$ cat src/rtl/fpu_pkg.sv
// -----------------------------------------------------------------------------
// fpu_pkg
// Shared definitions for the FP issue controller: controller state encoding,
// FP opcode width and FP opcode constants.
// -----------------------------------------------------------------------------
package fpu_pkg;

    localparam int FP_OPW = 3;

    typedef enum logic [1:0] {
        ST_IDLE   = 2'd0,
        ST_LAUNCH = 2'd1,
        ST_WAIT   = 2'd2,
        ST_WB     = 2'd3
    } fpu_state_e;

    localparam logic [FP_OPW-1:0] FP_OP_ADD  = 3'd0;
    localparam logic [FP_OPW-1:0] FP_OP_SUB  = 3'd1;
    localparam logic [FP_OPW-1:0] FP_OP_MUL  = 3'd2;
    localparam logic [FP_OPW-1:0] FP_OP_DIV  = 3'd3;
    localparam logic [FP_OPW-1:0] FP_OP_SQRT = 3'd4;
    localparam logic [FP_OPW-1:0] FP_OP_CVT  = 3'd5;
    localparam logic [FP_OPW-1:0] FP_OP_MIN  = 3'd6;
    localparam logic [FP_OPW-1:0] FP_OP_MAX  = 3'd7;

endpackage

$ cat src/rtl/fpu_timeout_ctr.sv
// -----------------------------------------------------------------------------
// fpu_timeout_ctr
// Counts cycles spent waiting for the FPU.
//   clk     : clock
//   rst     : synchronous active-high reset
//   clear   : zero the count (asserted the cycle before waiting starts)
//   enable  : one waiting cycle elapses this cycle
//   expired : the count including the current cycle has reached TIMEOUT
// -----------------------------------------------------------------------------
module fpu_timeout_ctr #(
    parameter int TIMEOUT = 16
) (
    input  logic clk,
    input  logic rst,
    input  logic clear,
    input  logic enable,
    output logic expired
);

    localparam int CW = $clog2(TIMEOUT + 1);
    localparam logic [CW-1:0] LIMIT = CW'(TIMEOUT);

    logic [CW-1:0] cnt_q;
    logic [CW-1:0] cnt_d;
    logic [CW-1:0] cnt_inc;

    // Comparing the incremented value means the TIMEOUT-th waiting cycle is
    // the last one: the controller leaves WAIT after exactly TIMEOUT cycles.
    // The count never exceeds TIMEOUT, which fits in CW bits.
    always_comb begin
        cnt_inc = cnt_q + CW'(1);
        expired = enable && (cnt_inc >= LIMIT);
        cnt_d   = cnt_q;
        if (clear) begin
            cnt_d = '0;
        end else if (enable) begin
            cnt_d = cnt_inc;
        end
    end

    // NOTE: sequential state uses non-blocking assignments so every flop
    // samples the pre-edge values regardless of block ordering.
    always_ff @(posedge clk) begin
        if (rst) begin
            cnt_q <= '0;
        end else begin
            cnt_q <= cnt_d;
        end
    end

endmodule

$ cat src/rtl/fpu_issue_ctrl.sv
// -----------------------------------------------------------------------------
// fpu_issue_ctrl
// Issues one FP instruction at a time to a multi-cycle FPU, stalls the core
// while it runs, writes the result back to the FP register file and keeps
// sticky exception / timeout status.
//   clk, rst                  : clock, synchronous active-high reset
//   issue_valid/op/rd         : decoded FP instruction from the core
//   stall                     : hold PC and register writes
//   fpu_start, fpu_op         : launch pulse and held opcode to the FPU
//   fpu_done/result/exc       : FPU completion pulse, result, exception flags
//   fp_we, fp_wn, fp_wd       : FP register-file write port
//   exc_sticky, exc_clr       : accumulated exception flags and their clear
//   timeout_err               : last operation was aborted by timeout
// -----------------------------------------------------------------------------
module fpu_issue_ctrl
    import fpu_pkg::*;
#(
    parameter int TIMEOUT = 16,
    parameter int OPW     = FP_OPW
) (
    input  logic           clk,
    input  logic           rst,
    input  logic           issue_valid,
    input  logic [OPW-1:0] issue_op,
    input  logic [4:0]     issue_rd,
    output logic           stall,
    output logic           fpu_start,
    output logic [OPW-1:0] fpu_op,
    input  logic           fpu_done,
    input  logic [31:0]    fpu_result,
    input  logic [4:0]     fpu_exc,
    output logic           fp_we,
    output logic [4:0]     fp_wn,
    output logic [31:0]    fp_wd,
    output logic [4:0]     exc_sticky,
    input  logic           exc_clr,
    output logic           timeout_err
);

    fpu_state_e     state_q,  state_d;
    logic [OPW-1:0] op_q,     op_d;
    logic [4:0]     rd_q,     rd_d;
    logic [31:0]    result_q, result_d;
    logic [4:0]     exc_q,    exc_d;
    logic           terr_q,   terr_d;

    logic done_acc;
    logic ctr_expired;

    fpu_timeout_ctr #(
        .TIMEOUT (TIMEOUT)
    ) u_timeout_ctr (
        .clk     (clk),
        .rst     (rst),
        .clear   (state_q == ST_LAUNCH),
        .enable  (state_q == ST_WAIT),
        .expired (ctr_expired)
    );

    // NOTE: every variable gets a default before the case so no path leaves
    // it unassigned, which would otherwise infer a latch.
    always_comb begin
        state_d  = state_q;
        op_d     = op_q;
        rd_d     = rd_q;
        result_d = result_q;
        terr_d   = terr_q;
        done_acc = 1'b0;

        unique case (state_q)
            ST_IDLE: begin
                if (issue_valid) begin
                    op_d    = issue_op;
                    rd_d    = issue_rd;
                    terr_d  = 1'b0;   // reads 0 for the whole LAUNCH cycle
                    state_d = ST_LAUNCH;
                end
            end
            ST_LAUNCH: state_d = ST_WAIT;
            ST_WAIT: begin
                // A done in the final waiting cycle beats the timeout.
                if (fpu_done) begin
                    done_acc = 1'b1;
                    result_d = fpu_result;
                    state_d  = ST_WB;
                end else if (ctr_expired) begin
                    terr_d  = 1'b1;
                    state_d = ST_IDLE;
                end
            end
            ST_WB:   state_d = ST_IDLE;
            default: state_d = ST_IDLE;
        endcase

        // Clear first, then merge the new flags, so a coincident clear keeps
        // only the flags of the completing operation.
        exc_d = (exc_clr ? 5'b0 : exc_q) | (done_acc ? fpu_exc : 5'b0);
    end

    always_ff @(posedge clk) begin
        if (rst) begin
            state_q  <= ST_IDLE;
            op_q     <= '0;
            rd_q     <= '0;
            result_q <= '0;
            exc_q    <= '0;
            terr_q   <= 1'b0;
        end else begin
            state_q  <= state_d;
            op_q     <= op_d;
            rd_q     <= rd_d;
            result_q <= result_d;
            exc_q    <= exc_d;
            terr_q   <= terr_d;
        end
    end

    // While rst is high the state register may still hold a pre-reset value,
    // so the pulses are masked and stall behaves as if the state were IDLE.
    always_comb begin
        fpu_start = !rst && (state_q == ST_LAUNCH);
        fp_we     = !rst && (state_q == ST_WB);
        if (rst) begin
            stall = issue_valid;
        end else begin
            stall = ((state_q == ST_IDLE) && issue_valid) ||
                    (state_q == ST_LAUNCH) || (state_q == ST_WAIT);
        end
    end

    assign fpu_op      = op_q;
    assign fp_wn       = rd_q;
    assign fp_wd       = result_q;
    assign exc_sticky  = exc_q;
    assign timeout_err = terr_q;

endmodule

$ cat config.mk
export PLATFORM = asap7
export DESIGN_NAME = fpu_issue_ctrl
export DESIGN_NICKNAME = d
export VERILOG_FILES = /design/src/rtl/fpu_pkg.sv /design/src/rtl/fpu_timeout_ctr.sv /design/src/rtl/fpu_issue_ctrl.sv
export SDC_FILE = /design/constraint.sdc
export NUM_CORES = 1
export LEC_CHECK = 0
export BUFFER_PORTS_ARGS = -buffer_cell BUFx4_ASAP7_75t_R
export CAP_MARGIN = 20
export CORE_ASPECT_RATIO = 1.1
export CORE_MARGIN = 1.5
export CORE_UTILIZATION = 53
export CORNER = BC
export DETAILED_ROUTE_END_ITERATION = 8
export PLACE_DENSITY_LB_ADDON = 0.25
export RECOVER_POWER = 25
export SYNTH_ARGS = -nofsm -noshare
export SYNTH_HDL_FRONTEND = slang
export SYNTH_SLANG_ARGS = --single-unit
$ cat constraint.sdc
# times in ps, capacitances in fF
create_clock -name clk -period 260 [get_ports clk]
set_clock_uncertainty 15 [all_clocks]
set_input_delay 52 -clock clk [delete_from_list [all_inputs] [get_ports clk]]
set_output_delay 52 -clock clk [all_outputs]
set_load 10 [all_outputs]
### After elaboration in Yosys (flattened, before gate mapping)

Index checks and enable logic that the tools add are counted.

* flip-flop bits (word level): 53
* logic and storage cells: 44
* output and inout bits: 49
* bits of input ports: 50

* reductions and logical operators: 14
* $add $sub $neg: 1
* mux-type cells: 13
* bitwise logic cells: 1
* $lt $le $gt $ge: 1
* equality and inequality tests: 7

Operator list (count)
* $mux W5: 2
* $pmux W2 S4: 1
* $mux W1: 6
* $mux W2: 3
* $ne A2 B2 Y1 const B: 3
* $reduce_and A2 Y1: 3
* $add A5 B1 Y5 const B: 1
* $ge A5 B5 Y1 const B: 1
* $or A5 B5 Y5: 1
* $eq A2 B2 Y1 const B: 2
* $logic_and A1 B1 Y1: 4
* $reduce_and A4 Y1: 1
* $ne A3 B3 Y1 const B: 1
* $eq A2 B1 Y1 const B: 1
* $logic_not A2 Y1: 1
* $logic_or A1 B1 Y1: 2
* $pmux W1 S2: 1
* $reduce_bool A2 Y1: 1
* $reduce_or A2 Y1: 1
* $logic_not A1 Y1: 1

### Logic depth before layout (Yosys ltp)

Gate-level depths: netlist of the first run.

* word-level depth: 6
* mapped depth: 6
* depth with buffers taken out: 4

### Modules after synthesis

From an unflattened synthesis of the first run, not the netlist that was laid out.

* cell total of the unflattened synthesis: 292
* area, all modules: 37.106 um^2

By module, submodules not included
* fpu_issue_ctrl: seq. area each 13.997 um^2, area each 33.286 um^2, times used 1, cells an instance 263
* fpu_timeout_ctr: seq. area each 1.458 um^2, area each 3.820 um^2, times used 1, cells an instance 29

### Worst setup path after synthesis of the first run

No wires, ideal clock.

* path type: input -> output
* start point: input rst
* end point: output fpu_start
* buffers on the path: 2
* path slack: 44.7 ps
* required time: 193.0 ps
* arrival: 148.3 ps
* cell stages on the path: 4
* cell sequence: INVx1 -> BUFx2 -> BUFx2 -> AND3x1

* word-level cells in the longest chain between the ends: 2

RTL lines
* start, declared: line fpu_issue_ctrl.sv:22 `input logic rst,`
* $logic_not A1 Y1: line fpu_issue_ctrl.sv:121 `fpu_start = !rst && (state_q == ST_LAUNCH);`
* $logic_and A1 B1 Y1: line fpu_issue_ctrl.sv:121
* end, declared: line fpu_issue_ctrl.sv:27 `output logic fpu_start,`

No other way between the ends.

### Worst setup path after layout of the first run

* start point: register state_q[1]
* end point: output stall

* word-level cells in the longest chain between the ends: 5
* elaborated cells on any way between the ends: 7
* classes of those cells: eq/ne: 2; mux: 1; reduce/logical: 4

RTL lines
* start, declared: line fpu_issue_ctrl.sv:40 `fpu_state_e state_q, state_d;`
* start signal, assigned: line fpu_issue_ctrl.sv:109 `state_q <= state_d;`
* $logic_not A2 Y1: line fpu_issue_ctrl.sv:126 `stall = ((state_q == ST_IDLE) && issue_valid) ||`
* $logic_and A1 B1 Y1: line fpu_issue_ctrl.sv:126
* $logic_or A1 B1 Y1: line fpu_issue_ctrl.sv:126
* $logic_or A1 B1 Y1 *: line fpu_issue_ctrl.sv:127 `(state_q == ST_LAUNCH) || (state_q == ST_WAIT);`
* $mux W1 *: line fpu_issue_ctrl.sv:123 `if (rst) begin`
* end, declared: line fpu_issue_ctrl.sv:26 `output logic stall,`

Every way passes the cells marked *; elsewhere a longest branch is shown, timed or not.

==> results of run 1 <==
==> per-stage QoR <==
stage                     cells  setup slack, ps  instance area [um^2]  utilization, %
final                       398             12.2                  43.2            74.5
after global routing        398             3.72                  43.2            74.5
after CTS                   398             1.52                  43.2            74.6
after detailed placement    391             43.1                  42.7            73.7
after global placement      391             45.7                  42.7            73.7
after floorplan             246             44.7                  32.1               -
==> flip-flops by register name, summed over array words and instances, names as in the netlist <==
name	count
state_q	2
timeout_err	1
fp_wn	5
fp_wd	32
fpu_op	3
u_timeout_ctr.cnt_q	5
exc_sticky	5
==> logic make-up (layout without fill, tap and decap cells) <==
| group | after synthesis | count (layout) | share of synthesized area (%) |
|---|---|---|---|
| flip-flops | 53 | 53 | 48.2 |
| AND/OR/NAND/NOR | 64 | 64 | 17.8 |
| XOR/XNOR | 3 | 3 | 1.50 |
| buffers and inverters | 73 | 167 | 12.9 |
| AO/OA/AOI/OAI | 53 | 53 | 19.6 |
==> power by group through the flow <==
stage / clock (W) / combinational [W] / sequential, W
final: 0.000131 / 0.000176 / 0.000344
after global routing: 0.000141 / 0.000182 / 0.000345
after CTS: 0.000133 / 0.000178 / 0.000344
after detailed placement: 0 / 0.000177 / 0.000356
after global placement: 0 / 0.000176 / 0.000356
after floorplan: 0 / 0.000122 / 0.000353
==> area by class of cell <==
class	instances	area, um^2	area share, %
timing repair buffer	102	10.4	24.1
multi-input combinational	120	12.5	28.9
inverter	58	2.58	5.98
sequential	53	15.5	35.8
clock buffer	7	0.554	1.28
tap	58	1.69	3.92
==> layer usage <==
metal	vias to the layer above	global-route usage (%)	wire length [um]
M7	-	0	0
M6	0	0	0
M5	0	4.38	67
M4	61	3.27	60
M3	153	12.8	278
M2	1175	15.0	253
M1	968	-	-
==> how the worst max path moves through the flow <==
stage,end,slack [ps],cells after the start
floorplan,fpu_start,45,4
global placement,fp_wd[8]$_SDFFE_PP0P_,46,6
detailed placement,fp_wd[3]$_SDFFE_PP0P_,43,6
CTS,stall,2,4
global route,stall,4,4
finish,stall,12,4
==> repair_timing <==
| action | 4_1_cts | 5_1_grt |
|---|---|---|
| endpoints found under the hold margin | 0 | 0 |
| setup endpoints to repair | 0 | 1 |
| gates resized for setup | 0 | 1 |
==> worst max-delay path, stage by stage, from the launching register on <==
cell and delay [ps]:
DFFHQNx2 63, INVx1 18, OA21x2 18, OA21x2 15
BUFx4 24
==> layout by cell type, fill, tap and decap left out, drive strengths merged <==
master	instances
AND2	9
AND3	5
AO21	1
BUF	109
DFFHQN	53
INV	58
NAND2	33
NAND3	1
NOR2	1
OA21	3
OA211	41
OA33	1
OAI21	2
OAI22	5
OR2	8
OR3	5
OR4	2
XNOR2	1
XOR2	2
==> impl_metrics.ini, run 1 <==
[power_and_ir_drop]
p_per_area_nw_per_um2 = 15100
ir_drop_v = 0.00326
switching_share_pct = 30.6
total_power_w = 0.000650
intPower_w = 0.000451
clkPwrFrac_pct = 20.1
power.share.sequential_pct = 52.8
p_switching_w = 0.000199
p_leak_nw = 28.0
pwr-share-comb_pct = 27.0

[floorplanning]
fp-row-count = 29
ios = 99
fp.dieArea_um2 = 116
core_um2 = 57.9
initial_utilization_pct = 55.3
chipHeight_um = 11.2
dieWidth_um = 10.4

[layout]
area_delta_synth_final_pct = 34.7
diodes = 0
fillers = 309
nNetsFinal = 390
drive_above_1_share_pct = 51.8

[yosys]
async_flop_share_pct = 0
synth.most_common_cell = INVx1
ys_seq_elements = 53
ys.flop_type = DFFHQNx1
yosysTopAreaCellShare_pct = 48.2
synth.distinct_cells = 23
avgSynthCellArea_um2 = 0.130
yosys.area.top_type = DFFHQNx1
synth_fp_nets = 296
synthTopCellsByCount = INVx1 (57), DFFHQNx1 (53), OA211x2 (41)
netlist_top_cells_area = DFFHQNx1 (48%), OA211x2 (15%), NAND2x1 (9.0%), INVx1 (7.8%), AND2x2 (2.5%)
yosysSeqAreaShare_pct = 48.2
yosys_warnings = 1
netlist_area_um2 = 32.1
synthCells = 246

[global_routing]
grt_max_degree = 31
track_usage_pct = 7.17
grt_pass1_vias = 2281
grt_pass1_wl_mm = 1.09
globalRouteOverflowTotal = 0

[worst_setup_path]
r2r_slack_ps = 29
worstPathMaxFanout = 12
end_kind = output pin
rr_worst_depth = 5
setup.worst_path.start = state_q[1]$_SDFFE_PP0P_
rr_startpoint = state_q[0]$_SDFFE_PP0P_
crit_path_start_kind = register
worstPathRequired_ps = 193
cp.arrival_ps = 181
r2r-end = fp_wd[3]$_SDFFE_PP0P_
path_class = register to output pin

[routing]
wirelength_um = 660
first_pass_iters = 3
drt-initial-drc-count = 23
viasPerCell = 5.92
routedWlPerCell_um = 1.66
num_vias = 2357
drc = 0
ant_nets = 0

[sta]
finalSetupViolations = 0
rsz0062_at_grt = false
worst_pin_slew_ps = 97.5
layout_min_cycle_time_ps = 248
fin_crit_sh_pct = 95.3
tns_ps = 0
slew_violations = 0
hold_slack_ps = 17.6
hold_viol = 0
fmax_mhz = 4040
relSlewSlack_pct = 69.5

[clock_tree]
root_buffer = BUFx2
cts_setup_buffers = 0
cts_tree = done
path_clk_slew_ps = 31
cts_made_buffers = 5
h-tree-depth = 2
hold_buffers = 0
clk_latency_ps = 40
cts_sinks = 53
clock_tree.buffer_depth = 2

[job]
cap_viol_max_count = 0

[status]
outcome = finished, final reports clean

[hold_path]
min_path_cells = 3
hold_end = timeout_err$_SDFFE_PP0P_
hp-class = primary input to register
hold_start = rst

[placement]
finalWeightedCongestion = 0.517
hpwl_um = 533
portBuffers = 98
No activity file was read; power rests on OpenSTA's default activity.
==> run 2: changes to the inputs <==
--- a/config.mk
+++ b/config.mk
@@ -7,13 +7,14 @@
 export LEC_CHECK = 0
 export BUFFER_PORTS_ARGS = -buffer_cell BUFx4_ASAP7_75t_R
 export CAP_MARGIN = 20
-export CORE_ASPECT_RATIO = 1.1
+export CORE_ASPECT_RATIO = 0.6
 export CORE_MARGIN = 1.5
 export CORE_UTILIZATION = 53
 export CORNER = BC
 export DETAILED_ROUTE_END_ITERATION = 8
 export PLACE_DENSITY_LB_ADDON = 0.25
 export RECOVER_POWER = 25
+export SETUP_SLACK_MARGIN = 50.0
 export SYNTH_ARGS = -nofsm -noshare
 export SYNTH_HDL_FRONTEND = slang
 export SYNTH_SLANG_ARGS = --single-unit
==> run 2 against run 1 <==
Net effect:
- sequential power about the same
- global-route usage rose by 0.070 points
- non-clock buffer count increased by 4
- core utilization is 1.5 points higher
- critical path depth unchanged
- worst setup slack improved by 23 ps
- critical path type unchanged
- worst hold slack lost 2.0 ps
- via count up 1.9%
==> impl_metrics.ini, run 2 (synthesis results as in run 1) <==
[worst_setup_path]
crit_path_frequent_cell = OA21x2
cp_num_buf_inv = 2
worstPathRequired_ps = 193
cp_top_family = flip-flops
crit_chain = INVx1 > OA21x2 > OA21x2 > BUFx6f
end_kind = output pin
cp.arrival_ps = 158
crit_path_start_kind = register
path_class = register to output pin
cpMaxStageDelayCell = DFFHQNx2
worstPathMaxFanout = 3
slowest_delay_ps = 50

[sta]
layout_min_cycle_time_ps = 225
fin_ws_ps = 35.4
finalSetupViolations = 0
hold_viol = 0
rsz0062_at_grt = true
slew_violations = 0
fin_crit_sh_pct = 86.4
tns_ps = 0
worst_pin_slew_ps = 81.8
fmax_mhz = 4450
relSlewSlack_pct = 74.4

[floorplanning]
fp-row-count = 21
initial_utilization_pct = 56.6
core_um2 = 56.6
chipHeight_um = 9.03
ios = 99
dieWidth_um = 13.0
fp.dieArea_um2 = 118

[clock_tree]
cts_sinks = 53
h-tree-depth = 2
root_buffer = BUFx2
hold_buffers = 0
cts_made_buffers = 5
path_clk_slew_ps = 33
clock_tree.buffer_depth = 2
cts_tree = done
clk_latency_ps = 42

[layout]
nNetsFinal = 394
diodes = 0
drive_above_1_share_pct = 53.5
largest_reg_flops = 32
final-seq-area_um2 = 15.5
mostFrequentLayoutCells = BUFx4 (85), INVx1 (57), DFFHQNx1 (51)
fin_cells = 386
multi_input_area_um2 = 12.6
area_delta_synth_final_pct = 34.2
fillers = 296
postLayoutCoreUtil_pct = 76.0
final_common_cell = BUFx4

[routing]
wirelength_m2_um = 291
m4_length_um = 95
m3_length_um = 264
viasPerCell = 6.22
ant_nets = 0
drc = 0
drt-initial-drc-count = 82
wirelength_um = 698
routedWlPerCell_um = 1.81
first_pass_iters = 3
num_vias = 2401

[global_routing]
track_usage_pct = 7.24
grt_pass1_wl_mm = 1.08
grt_pass1_vias = 2248
globalRouteOverflowTotal = 0
grt_max_degree = 50

[status]
outcome = finished, final reports clean

[power_and_ir_drop]
total_power_w = 0.000672
p_per_area_nw_per_um2 = 15600
ir_drop_v = 0.00625
p_leak_nw = 28.6

[placement]
portBuffers = 98
finalWeightedCongestion = 0.510
dp_slack_ps = 36.3
dp_cells = 374
hpwl_um = 546

[job]
cap_viol_max_count = 0

[hold_path]
hp-class = primary input to register
-- run 2: changes by cell type in the layout (fill, tap and decap cells not counted), moves of 2 or more --
cell,previous run,this run
BUFx4,96,85
BUFx2,8,18
BUFx3,2,4
BUFx6f,2,4
-- run 2: metal layers --
| metal | track usage [%] | up-vias | part of all wire, % |
|---|---|---|---|
| M6 | 0 | 0 | 0 |
| M2 | 16.9 | 1207 | 42 |
| M3 | 11.6 | 163 | 38 |
| M4 | 4.53 | 55 | 14 |
| M1 | - | 976 | - |
| M5 | 2.95 | 0 | 6.7 |
| M7 | 0 | - | 0 |
-- run 2: worst min-delay path, cell delays in order --
cell,delay [ps]
BUFx4,16
OA33x2,15
INVx1,4
-- run 2: final cells by class --
type,instances,area share [%]
Clock buffer,6,1.39
Clock inverter,1,0.169
Inverter,58,5.93
Multi-Input combinational cell,120,29.2
Sequential cell,53,36.0
Tap cell,42,2.85
Timing Repair Buffer,106,24.5
-- run 2: worst paths after layout --
kind | cells after the start | end | startpoint | slack, ps
worst max-delay path | 4 | stall | state_q[0]$_SDFFE_PP0P_ | 35
worst min-delay path | 3 | timeout_err$_SDFFE_PP0P_ | fpu_done | 16
worst min register to register | 2 | timeout_err$_SDFFE_PP0P_ | timeout_err$_SDFFE_PP0P_ | 30
worst max register to register | 6 | exc_sticky[0]$_SDFF_PP0_ | state_q[0]$_SDFFE_PP0P_ | 41
-- run 2: report_power, final --
group	leakage [nW]	switching, W	internal, W	total, W
clock	0.495	0.0000947	0.0000549	0.000150
sequential	8.76	0.0000106	0.000332	0.000342
combinational	19.3	0.0000999	0.0000799	0.000180
total	28.6	0.000205	0.000466	0.000672
-- run 2: stage by stage --
| step | cell area (um^2) | hold WS, ps |
|---|---|---|
| 6_report | 43.0 | 15.6 |
| 3_5_place_dp | 42.1 | 28.9 |
| 4_1_cts | 43.4 | 15.2 |
| 2_1_floorplan | 32.1 | 27.8 |
| 3_3_place_gp | 42.1 | 29.6 |
| 5_1_grt | 43.0 | 13.6 |
-- run 2: what timing repair did --
action,in CTS,in global routing
gates resized for setup,9,1
pin swaps,1,0
gates cloned,0,0
endpoints found under the setup margin,3,5
setup buffers,5,0
==> run 3: changes to the inputs <==
--- a/config.mk
+++ b/config.mk
@@ -13,7 +13,6 @@
 export CORNER = BC
 export DETAILED_ROUTE_END_ITERATION = 8
 export PLACE_DENSITY_LB_ADDON = 0.25
-export RECOVER_POWER = 25
 export SETUP_SLACK_MARGIN = 50.0
 export SYNTH_ARGS = -nofsm -noshare
 export SYNTH_HDL_FRONTEND = slang
==> run 3 against run 2 <==
Net effect:
- final cell count did not move
- combinational power increased by 2%
- via count fell by 0.29%
==> impl_metrics.ini, run 3 (synthesis results as in run 1) <==
[status]
outcome = finished, final reports clean

[clock_tree]
clk_latency_ps = 42
h-tree-depth = 2
cts_made_buffers = 5
root_buffer = BUFx2
path_clk_slew_ps = 33
cts_tree = done
cts_sinks = 53
clock_tree.buffer_depth = 2

[worst_setup_path]
rr_startpoint = state_q[0]$_SDFFE_PP0P_
worstPathRequired_ps = 193
cp.arrival_ps = 155
cp_top_family = flip-flops
cp_num_buf_inv = 1
crit_chain = OR3x1 > OA21x2 > BUFx6f
end_kind = output pin
cpMaxStageDelayCell = DFFHQNx2
slowest_delay_ps = 54
crit_path_start_kind = register
path_class = register to output pin
r2r-end = exc_sticky[0]$_SDFF_PP0_
worstPathMaxFanout = 3
r2r_slack_ps = 49
rr_worst_depth = 6

[placement]
dp_cells = 374
portBuffers = 98
place_area_um2 = 42.1
hpwl_um = 546
finalWeightedCongestion = 0.510

[hold_path]
hold_end = timeout_err$_SDFFE_PP0P_
hold_start = fpu_done
min_path_cells = 3
hp-class = primary input to register

[floorplanning]
fp-row-count = 21
core_um2 = 56.6
chipHeight_um = 9.03
fp.dieArea_um2 = 118
dieWidth_um = 13.0
ios = 99
initial_utilization_pct = 56.6

[layout]
final_common_cell = BUFx4
fin_cells = 386
area_delta_synth_final_pct = 35.4
drive_above_1_share_pct = 53.8
fillers = 288
final_cell_area_um2 = 43.4
diodes = 0
largest_reg_flops = 32
nNetsFinal = 394
mostFrequentLayoutCells = BUFx4 (95), INVx1 (56), DFFHQNx1 (51)

[global_routing]
grt_pass1_wl_mm = 1.08
grt_pass1_vias = 2248
globalRouteOverflowTotal = 0
grt_max_degree = 50
track_usage_pct = 7.24

[sta]
slew_violations = 0
fmax_mhz = 4510
worst_pin_slew_ps = 81.8
tns_ps = 0
layout_min_cycle_time_ps = 222
hold_viol = 0
rsz0062_at_grt = true
relSlewSlack_pct = 74.4
finalSetupViolations = 0
fin_crit_sh_pct = 85.3

[routing]
num_vias = 2394
viasPerCell = 6.20
wirelength_um = 699
m4_length_um = 95
ant_nets = 0
first_pass_iters = 3
wirelength_m2_um = 291
routedWlPerCell_um = 1.81
m3_length_um = 264
drc = 0
drt-initial-drc-count = 79

[power_and_ir_drop]
p_per_area_nw_per_um2 = 15600
p_leak_nw = 29.0
ir_drop_v = 0.00634

[job]
cap_viol_max_count = 0
-- run 3: cell types whose count changed in the layout (fill, tap and decap cells not counted) --
cell / change
BUFx3: +3
INVx1: -1
BUFx2: -13
BUFx4: +10
INVx4: +1
-- run 3: repair_timing --
| action | in CTS | in global routing |
|---|---|---|
| endpoints found under the setup margin | 3 | 5 |
| resized for setup | 9 | 1 |
| setup buffers | 5 | 0 |
| pin swaps | 1 | 0 |
| cloned | 0 | 0 |
| hold buffers | 0 | 0 |
-- run 3: cell type report --
| type | count | area, um^2 | share of cell area (%) |
|---|---|---|---|
| clock buffers | 6 | 0.598 | 1.38 |
| clock inverters | 1 | 0.0729 | 0.168 |
| inverters | 58 | 2.60 | 5.98 |
| multi-input cells | 120 | 12.6 | 28.9 |
| flip-flops and latches | 53 | 15.5 | 35.7 |
| well taps | 42 | 1.22 | 2.82 |
| repair buffers | 106 | 10.9 | 25.1 |
-- run 3: worst max-delay path by stage --
| stage | startpoint | end | slack [ps] | depth (start not counted) |
|---|---|---|---|---|
| 2_1_floorplan | rst | fpu_start | 53 | 4 |
| 3_3_place_gp | rst | stall | 38 | 5 |
| 3_5_place_dp | rst | stall | 36 | 5 |
| 4_1_cts | state_q[1]$_SDFFE_PP0P_ | stall | 39 | 4 |
| 5_1_grt | state_q[1]$_SDFFE_PP0P_ | stall | 33 | 4 |
| 6_report | state_q[0]$_SDFFE_PP0P_ | stall | 38 | 3 |
-- run 3: stage by stage --
step	hold WS, ps	total power (W)	worst slack [ps]	utilization, %
after floorplan	27.8	0.000475	53.2	-
after global placement	29.6	0.000532	38.2	74.3
after detailed placement	28.9	0.000533	36.3	74.3
after CTS	15.2	0.000678	38.6	76.6
after global routing	13.6	0.000693	33.3	76.7
final	15.6	0.000677	38.3	76.7
-- run 3: layer usage --
| metal | GRT usage, % | part of all wire, % |
|---|---|---|
| M5 | 2.95 | 6.9 |
| M6 | 0 | 0 |
| M7 | 0 | 0 |
| M4 | 4.53 | 14 |
| M3 | 11.6 | 38 |
| M2 | 16.9 | 42 |
-- run 3: worst reg2reg max path, delay by kind of cell (launching register included) --
family / cells / stage delay, ps
AO/OA/AOI/OAI: 1 / 42
buffers and inverters: 3 / 47
flip-flops: 1 / 53
AND/OR/NAND/NOR: 2 / 46
-- run 3: power breakdown --
| group | switching [W] | internal, W | leakage (nW) |
|---|---|---|---|
| Sequential | 0.0000110 | 0.000332 | 8.76 |
| Combinational | 0.0000999 | 0.0000841 | 19.7 |
| Clock | 0.0000950 | 0.0000549 | 0.495 |
